--- src/rtl/mc_control.sv ---
`default_nettype none
// ============================================================================
// Module   : mc_control
// Brief    : Multi-cycle MIPS32 main control unit. Steps the shared datapath
//            through one instruction at a time, counts retired instructions
//            and traps on illegal opcodes or memory handshake timeouts.
// Revision : 1.0 - initial release
// ============================================================================
module mc_control #(
    parameter int TIMEOUT = 15
) (
    input  logic        clk,
    input  logic        rst,
    input  logic [5:0]  opcode,
    input  logic [5:0]  funct,
    input  logic        zero,
    input  logic        mem_ready,
    output logic        mem_rd,
    output logic        mem_wr,
    output logic        i_or_d,
    output logic        ir_wr,
    output logic        pc_wr,
    output logic        reg_wr,
    output logic        reg_dst,
    output logic        mem_to_reg,
    output logic        alu_src_a,
    output logic [1:0]  alu_src_b,
    output logic [1:0]  alu_op,
    output logic [1:0]  pc_src,
    output logic        instr_done,
    output logic [31:0] instr_count,
    output logic        illegal,
    output logic        bus_err,
    output logic [3:0]  state
);

    typedef enum logic [3:0] {
        S_FETCH  = 4'd0,
        S_DECODE = 4'd1,
        S_MEMADR = 4'd2,
        S_MEMRD  = 4'd3,
        S_MEMWB  = 4'd4,
        S_MEMWR  = 4'd5,
        S_RTEX   = 4'd6,
        S_ALUWB  = 4'd7,
        S_ADDIEX = 4'd8,
        S_ADDIWB = 4'd9,
        S_BEQEX  = 4'd10,
        S_JEX    = 4'd11,
        S_TRAP   = 4'd12
    } state_t;

    localparam logic [5:0] OP_RTYPE = 6'h00;
    localparam logic [5:0] OP_LW    = 6'h23;
    localparam logic [5:0] OP_SW    = 6'h2B;
    localparam logic [5:0] OP_BEQ   = 6'h04;
    localparam logic [5:0] OP_ADDI  = 6'h08;
    localparam logic [5:0] OP_J     = 6'h02;

    // Wait counter only needs to reach TIMEOUT-1.
    localparam int              CW        = (TIMEOUT > 1) ? $clog2(TIMEOUT) : 1;
    localparam logic [CW-1:0]   WAIT_LAST = CW'(TIMEOUT - 1);

    state_t        state_q, state_d;
    logic [31:0]   instr_count_q, instr_count_d;
    logic [CW-1:0] wait_cnt_q, wait_cnt_d;
    logic          illegal_q, illegal_d;
    logic          bus_err_q, bus_err_d;

    logic          w_mem_state;
    logic          w_timeout;
    logic          w_unused_funct;

    // funct is consumed by the ALU decoder, not by this unit.
    assign w_unused_funct = ^funct;

    assign w_mem_state = (state_q == S_FETCH) || (state_q == S_MEMRD) ||
                         (state_q == S_MEMWR);
    // A same-cycle mem_ready always beats the timeout.
    assign w_timeout   = (wait_cnt_q == WAIT_LAST) && !mem_ready;

    // Datapath enables and selects decoded from the current state.
    always_comb begin
        mem_rd     = 1'b0;
        mem_wr     = 1'b0;
        i_or_d     = 1'b0;
        ir_wr      = 1'b0;
        pc_wr      = 1'b0;
        reg_wr     = 1'b0;
        reg_dst    = 1'b0;
        mem_to_reg = 1'b0;
        alu_src_a  = 1'b0;
        alu_src_b  = 2'b00;
        alu_op     = 2'b00;
        pc_src     = 2'b00;
        instr_done = 1'b0;
        case (state_q)
            S_FETCH: begin
                mem_rd    = 1'b1;
                alu_src_b = 2'b01;
                ir_wr     = mem_ready;
                pc_wr     = mem_ready;
            end
            S_DECODE: begin
                alu_src_b = 2'b11;
            end
            S_MEMADR, S_ADDIEX: begin
                alu_src_a = 1'b1;
                alu_src_b = 2'b10;
            end
            S_MEMRD: begin
                mem_rd = 1'b1;
                i_or_d = 1'b1;
            end
            S_MEMWB: begin
                reg_wr     = 1'b1;
                mem_to_reg = 1'b1;
                instr_done = 1'b1;
            end
            S_MEMWR: begin
                mem_wr     = 1'b1;
                i_or_d     = 1'b1;
                instr_done = mem_ready;
            end
            S_RTEX: begin
                alu_src_a = 1'b1;
                alu_op    = 2'b10;
            end
            S_ALUWB: begin
                reg_wr     = 1'b1;
                reg_dst    = 1'b1;
                instr_done = 1'b1;
            end
            S_ADDIWB: begin
                reg_wr     = 1'b1;
                instr_done = 1'b1;
            end
            S_BEQEX: begin
                alu_src_a  = 1'b1;
                alu_op     = 2'b01;
                pc_src     = 2'b01;
                pc_wr      = zero;
                instr_done = 1'b1;
            end
            S_JEX: begin
                pc_src     = 2'b10;
                pc_wr      = 1'b1;
                instr_done = 1'b1;
            end
            default: ;
        endcase
    end

    // Next-state, retire counter, wait counter and sticky trap causes.
    always_comb begin
        state_d       = state_q;
        instr_count_d = instr_count_q;
        illegal_d     = illegal_q;
        bus_err_d     = bus_err_q;
        wait_cnt_d    = '0;
        case (state_q)
            S_FETCH: begin
                if (mem_ready) begin
                    state_d = S_DECODE;
                end else if (w_timeout) begin
                    state_d   = S_TRAP;
                    bus_err_d = 1'b1;
                end
            end
            S_DECODE: begin
                case (opcode)
                    OP_RTYPE:      state_d = S_RTEX;
                    OP_LW, OP_SW:  state_d = S_MEMADR;
                    OP_BEQ:        state_d = S_BEQEX;
                    OP_ADDI:       state_d = S_ADDIEX;
                    OP_J:          state_d = S_JEX;
                    default: begin
                        state_d   = S_TRAP;
                        illegal_d = 1'b1;
                    end
                endcase
            end
            S_MEMADR: state_d = (opcode == OP_LW) ? S_MEMRD : S_MEMWR;
            S_MEMRD: begin
                if (mem_ready) begin
                    state_d = S_MEMWB;
                end else if (w_timeout) begin
                    state_d   = S_TRAP;
                    bus_err_d = 1'b1;
                end
            end
            S_MEMWR: begin
                if (mem_ready) begin
                    state_d = S_FETCH;
                end else if (w_timeout) begin
                    state_d   = S_TRAP;
                    bus_err_d = 1'b1;
                end
            end
            S_RTEX:   state_d = S_ALUWB;
            S_ADDIEX: state_d = S_ADDIWB;
            S_MEMWB, S_ALUWB, S_ADDIWB, S_BEQEX, S_JEX: state_d = S_FETCH;
            S_TRAP:   state_d = S_TRAP;
            default: begin
                state_d = S_TRAP;
            end
        endcase

        if (instr_done) begin
            instr_count_d = instr_count_q + 32'd1;
        end

        // Count only consecutive stalled cycles within the same memory state;
        // entry, completion or leaving the state clears it.
        if (w_mem_state && !mem_ready && (state_d == state_q)) begin
            wait_cnt_d = wait_cnt_q + 1'b1;
        end
    end

    // State and counter registers with asynchronous reset.
    always_ff @(posedge clk or posedge rst) begin
        if (rst) begin
            state_q       <= S_FETCH;
            instr_count_q <= 32'd0;
            wait_cnt_q    <= '0;
            illegal_q     <= 1'b0;
            bus_err_q     <= 1'b0;
        end else begin
            state_q       <= state_d;
            instr_count_q <= instr_count_d;
            wait_cnt_q    <= wait_cnt_d;
            illegal_q     <= illegal_d;
            bus_err_q     <= bus_err_d;
        end
    end

    assign instr_count = instr_count_q;
    assign illegal     = illegal_q;
    assign bus_err     = bus_err_q;
    assign state       = state_q;

endmodule
`default_nettype wire

--- config.mk ---
export PLATFORM = asap7
export DESIGN_NAME = mc_control
export DESIGN_NICKNAME = d
export VERILOG_FILES = /design/src/rtl/mc_control.sv
export SDC_FILE = /design/constraint.sdc
export NUM_CORES = 1
export LEC_CHECK = 0
export ABC_CLOCK_PERIOD_IN_PS = 210
export BUFFER_PORTS_ARGS = -buffer_cell BUFx4_ASAP7_75t_R
export CORE_MARGIN = 0.75
export CORE_UTILIZATION = 35
export CORNER = BC
export CTS_BUF_LIST = BUFx4_ASAP7_75t_R
export DETAILED_ROUTE_END_ITERATION = 8
export HOLD_SLACK_MARGIN = 5.0
export PLACE_DENSITY = 0.55
export SLEW_MARGIN = 25
export SYNTH_ARGS = -nofsm -noshare
export SYNTH_HDL_FRONTEND = slang
export SYNTH_SLANG_ARGS = --single-unit
--- constraint.sdc ---
# times in ps, capacitances in fF
create_clock -name clk -period 210 [get_ports clk]
set_input_delay 10.5 -clock clk [delete_from_list [all_inputs] [get_ports clk]]
set_output_delay 10.5 -clock clk [all_outputs]
set_load 0.5 [all_outputs]
== Word level (Yosys, flattened, before mapping) ==
Index checks and enable logic that the tools add are counted.

* Register bits: 42
* Input bits: 16
* Output and inout bits: 54
* Word-level logic and storage cells: 67

* Add/subtract/negate cells: 2
* Equality and inequality tests: 18
* Multiplexer cells: 21
* Bitwise logic cells: 2
* Reduce and logical (&&, ||, !) cells: 19

{| class="wikitable"
|+ Operator list
! cell !! count
|-
| adder 32 x 1 -> 32 bit (second input constant) || 1
|-
| case mux 4 bit (8 select lines) || 1
|-
| == test 4 bit (second input constant) || 5
|-
| two-way mux 4 bit || 5
|-
| case mux 4 bit (5 select lines) || 1
|-
| == test 4 x 3 -> 1 bit (second input constant) || 4
|-
| == test 6 bit (second input constant) || 2
|-
| == test 4 x 2 -> 1 bit (second input constant) || 2
|-
| two-way mux 1 bit || 8
|-
| case mux 2 bit (2 select lines) || 2
|-
| OR reduction 2 bit || 4
|-
| == test 6 x 2 -> 1 bit (second input constant) || 1
|-
| == test 6 x 3 -> 1 bit (second input constant) || 1
|-
| == test 6 x 4 -> 1 bit (second input constant) || 1
|-
| logical NOT 6 bit || 1
|-
| case mux 2 bit (3 select lines) || 1
|-
| OR reduction 3 bit || 2
|-
| OR reduction 6 bit || 1
|-
| OR reduction 5 bit || 1
|-
| adder 4 x 1 -> 4 bit (second input constant) || 1
|-
| == test 4 x 1 -> 1 bit (second input constant) || 1
|-
| == test 4 bit || 1
|-
| logical NOT 4 bit || 1
|-
| OR reduction 4 bit || 1
|-
| 9 further kinds || 13
|}

== Logic depth before layout (Yosys ltp) ==
* Word-level depth: 8
* Gate-level depth with buffers: 8
* Gate-level depth less buffers: 5

== Worst setup path after synthesis ==
Ideal clock, no wire load.

* Kind: register -> register
* From: register instr_count_q[5] (netlist: instr_count[5])
* To: register instr_count_q[25] (netlist: instr_count[25])
* Library setup time: 15.5 ps
* Data arrival time: 202.7 ps
* Setup slack: -8.1 ps
* Stages on the path, launching flop included: 6
* Clock period less this slack: 218.1 ps
* Path through: DFFASRHQNx1 > OR4x1 > OR5x1 > NOR3x1 > AND5x1 > XNOR2x1

* Cells in the longest elaborated chain, start to end: 1

{| class="wikitable"
|+ Ends and longest elaborated chain
! element !! line !! text
|-
| start: declaration || 65 || <nowiki>logic [31:0] instr_count_q, instr_count_d;</nowiki>
|-
| start signal: assignment || 230 || <nowiki>instr_count_q <= instr_count_d;</nowiki>
|-
| adder 32 x 1 -> 32 bit || 210 || <nowiki>instr_count_d = instr_count_q + 32'd1;</nowiki>
|}

Every way passes these cells.
A chain may end at the register's enable or synchronous reset.

== Worst setup path in the final report ==
* From: register state_q[2] (netlist: state[2])
* To: register instr_count_q[14] (netlist: instr_count[14])

* Cells in the longest elaborated chain, start to end: 3
* Elaborated cells between the ends (all ways): 8
* Those cells by class: eq/ne: 6; mux: 1; reduce/logical: 1

{| class="wikitable"
|+ Ends and longest elaborated chain
! element !! line !! text
|-
| start: declaration || 64 || <nowiki>state_t state_q, state_d;</nowiki>
|-
| start signal: assignment || 229 || <nowiki>state_q <= state_d;</nowiki>
|-
| == test 4 x 3 -> 1 bit or == test 4 bit (tied branches) || 97 || <nowiki>case (state_q)</nowiki>
|-
| OR reduction 5 bit (no source line) || -- ||
|-
| case mux 1 bit (2 select lines) * || 97 ||
|}

Mark *: on every way between the ends. The rest lies on a longest branch, timed or not.

==> run_results.csv <==
group,metric,value,unit
status,outcome,"finished clean",
clock_network,cts_buffers,5,
layout,fin_util,0.484,
floorplan,die_height,12.0,µm
detailed_routing,drt_iter0_markers,64,
clock_network,cts.sinks,42,
placed_design,dp_hpwl,573,µm
detailed_routing,drt-total-wl,748,µm
floorplan,die_x,12.0,µm
clock_network,cts_root_buf,"BUFx4",
layout,finalInstanceArea,51.8,µm²
logic_synthesis,synth-seq-cells,42,
floorplan,placeableCoreArea,107,µm²
power_and_ir_drop,clkPwrFrac,0.136,
worst_setup_path,crit_path_end_kind,"flip-flop",
logic_synthesis,synth_warnings,1,
logic_synthesis,synthesis.instances,277,
grt,grt_usage,0.0656,
layout,drive_gt1_frac,0.383,
sta,tightest_slew,96.7,ps
floorplan,start_util,0.359,
worst_setup_path,crit_type,"flip-flop to flip-flop",
clock_network,clk_pin_slew_worst_paths,20,ps
logic_synthesis,netlist_area,38.4,µm²
sta,fin_skew,3.04,ps
hold_path,hold_class,"input port to flip-flop",
sta,layout_min_cycle_time,209,ps
power_and_ir_drop,seqPwrFrac,0.279,
power_and_ir_drop,internal_power,0.826,mW
worst_setup_path,cp-start-kind,"flip-flop",
detailed_routing,wire_per_inst,1.54,µm
layout,syn_to_final_growth,34.9,%
worst_setup_path,required,240,ps
sta,fmax,4.79,GHz
logic_synthesis,synth_top_area_share,0.415,
sta,slew_headroom,0.698,
power_and_ir_drop,power.density,24800,nW/µm²
layout,antennaDiodeCount,0,
clock_network,htreeDepth,2,
detailed_routing,ant_nets,0,
logic_synthesis,syn_area_per_cell,0.139,µm²
clock_network,clock_path_buffers,2,
placed_design,io_buffers,63,
floorplan,die_area,143,µm²
detailed_routing,first_pass_iters,4,
worst_setup_path,path_max_fanout,9,
power_and_ir_drop,vdd_drop_max,12.0,mV
power_and_ir_drop,power,1.28,mW
sta,drv_slew,0,
power_and_ir_drop,swShare,0.356,
worst_setup_path,crit_buf_inv,2,
layout,final_cell_mix,"BUFx4 (68), INVx1 (51), DFFASRHQNx1 (42), TIEHIx1 (42), BUFx3 (28)",
worst_setup_path,crit_chain,"BUFx3 -> XNOR2x1 -> AO31x2 -> OR3x1 -> BUFx6f -> OR5x1 -> XNOR2x2",
logic_synthesis,ys_top_cells_by_area,"DFFASRHQNx1 (41%), XNOR2x2 (10%), INVx1 (6.2%)",
worst_setup_path,cp_slowest_cell,"DFFASRHQNx1",
sta,final-setup-viol-count,0,
power_and_ir_drop,power.leakage,34.4,nW
clock_network,cts_tree,"built",
logic_synthesis,synth_cell_type_count,29,
grt,grt_max_degree,43,
detailed_routing,vias_per_cell,6.00,
grt,grt-ovfl-total,0,
sta,holdWs,9.11,ps
layout,mostFrequentLayoutCell,"BUFx4",
power_and_ir_drop,combPwrFrac,0.585,
logic_synthesis,yosysTopAreaCell,"DFFASRHQNx1",
sta,rsz0062_at_grt,"true",
floorplan,num_io_pins,70,
floorplan,num_rows,38,
detailed_routing,drc,0,
placed_design,placed_area,50.2,µm²
run,max_cap_viol_count,0,
worst_setup_path,arrival,239,ps
clock_network,clk_latency,43,ps
sta,fin_crit_sh,0.994,
sta,hold_viol_final,0,
worst_setup_path,cp_top_family,"simple AND/OR/NAND/NOR gates",
layout,fill_cells,591,
placed_design,gp_congestion,0.532,
logic_synthesis,synth-seq-area-share,0.415,
grt,grt_pass1_wl,1280,µm
grt,grt_pass1_vias,2786,
power_and_ir_drop,switching_power,0.457,mW
detailed_routing,via_count,2915,
worst_setup_path,cpPeakStageDelay,45,ps
layout,fin_nets,425,
==> routing by layer <==
layer	GRT usage	wire [µm]	vias to the layer above
M1	-	-	1134
M2	0.153	312	1595
M3	0.129	361	135
M4	0.0178	43	51
M5	0.0209	30	0
M6	0	0	0
M7	0	0	-
==> per-stage QoR <==
step / setup TNS (ps) / worst slack, ps / cells
2_1_floorplan: 0 / 0.0380 / 318
3_3_place_gp: 0 / 4.44 / 469
3_5_place_dp: 0 / 3.15 / 469
4_1_cts: 0 / 0.128 / 483
5_1_grt: -24.1 / -5.24 / 486
6_report: 0 / 1.35 / 486
==> final timing paths <==
path | from | endpoint | slack, ps | cells past startpoint
worst max-delay path | state[2] | instr_count[14] | 1 | 7
worst min-delay path | opcode[2] | state[1] | 9 | 4
worst max register to register | state[2] | instr_count[14] | 1 | 7
worst min register to register | instr_count[31] | instr_count[31] | 42 | 2
max in group asynchronous | rst | illegal | 174 | 4
min in group asynchronous | rst | instr_count[27] | 11 | 4
==> repair_timing <==
| item | 4_1_cts | 5_1_grt |
|---|---|---|
| hold endpoints to repair | 20 | 0 |
| hold buffers | 4 | 0 |
| setup buffers | 2 | 3 |
| setup endpoints to repair | 11 | 18 |
| gates resized for setup | 2 | 2 |
| pin swaps | 0 | 1 |
==> layout make-up <==
cell class / instances / area [µm²] / area share
tie: 42 / 1.84 / 0.0355
tap: 76 / 2.22 / 0.0428
clock buffer: 5 / 0.510 / 0.00986
timing repair buffer: 96 / 9.32 / 0.180
multi-input combinational: 168 / 19.3 / 0.373
inverter: 54 / 2.41 / 0.0465
sequential: 42 / 15.9 / 0.308
clock inverter: 3 / 0.248 / 0.00479
==> flip-flops by register name, indices dropped and copies added (netlist names) <==
signal	count
illegal	1
wait_cnt_q	4
bus_err	1
instr_count	32
state	4
==> logic make-up after synthesis <==
family	synth area share
compound gates	0.0748
xor+xnor	0.158
fa+ha+maj	0.00342
buf+inv	0.0900
flops	0.415
other cells	0.00114
simple gates	0.257
==> cells in the mapped netlist <==
library cell	count
NAND2x1	6
AND5x1	3
OR4x1	16
OR3x1	16
AO21x1	15
OR5x1	8
OA211x2	3
XNOR2x2	24
XNOR2x1	10
AO22x1	1
NOR3x1	1
AND3x1	17
TIEHIx1	1
OA21x2	2
AND2x2	9
AO221x1	2
OAI21x1	2
XOR2x2	3
AND4x1	12
AO32x1	1
AO31x2	1
NOR2x1	11
BUFx2	9
DFFASRHQNx1	42
INVx1	54
BUFx6f	3
OR2x2	3
MAJx2	1
AND2x4	1
==> power groups by stage <==
stage | Clock, mW | Sequential [mW] | Combinational, mW
floorplan | 0 | 0.385 | 0.457
global placement | 0 | 0.373 | 0.726
detailed placement | 0 | 0.373 | 0.727
CTS | 0.178 | 0.360 | 0.742
global route | 0.187 | 0.362 | 0.787
finish | 0.174 | 0.358 | 0.751
==> tightest hold or removal path: stages <==
cell,delay [ps]
BUFx4,16
NAND2x1,6
AO21x1,13
AO221x1,19
No activity file was read; power rests on OpenSTA's default activity.
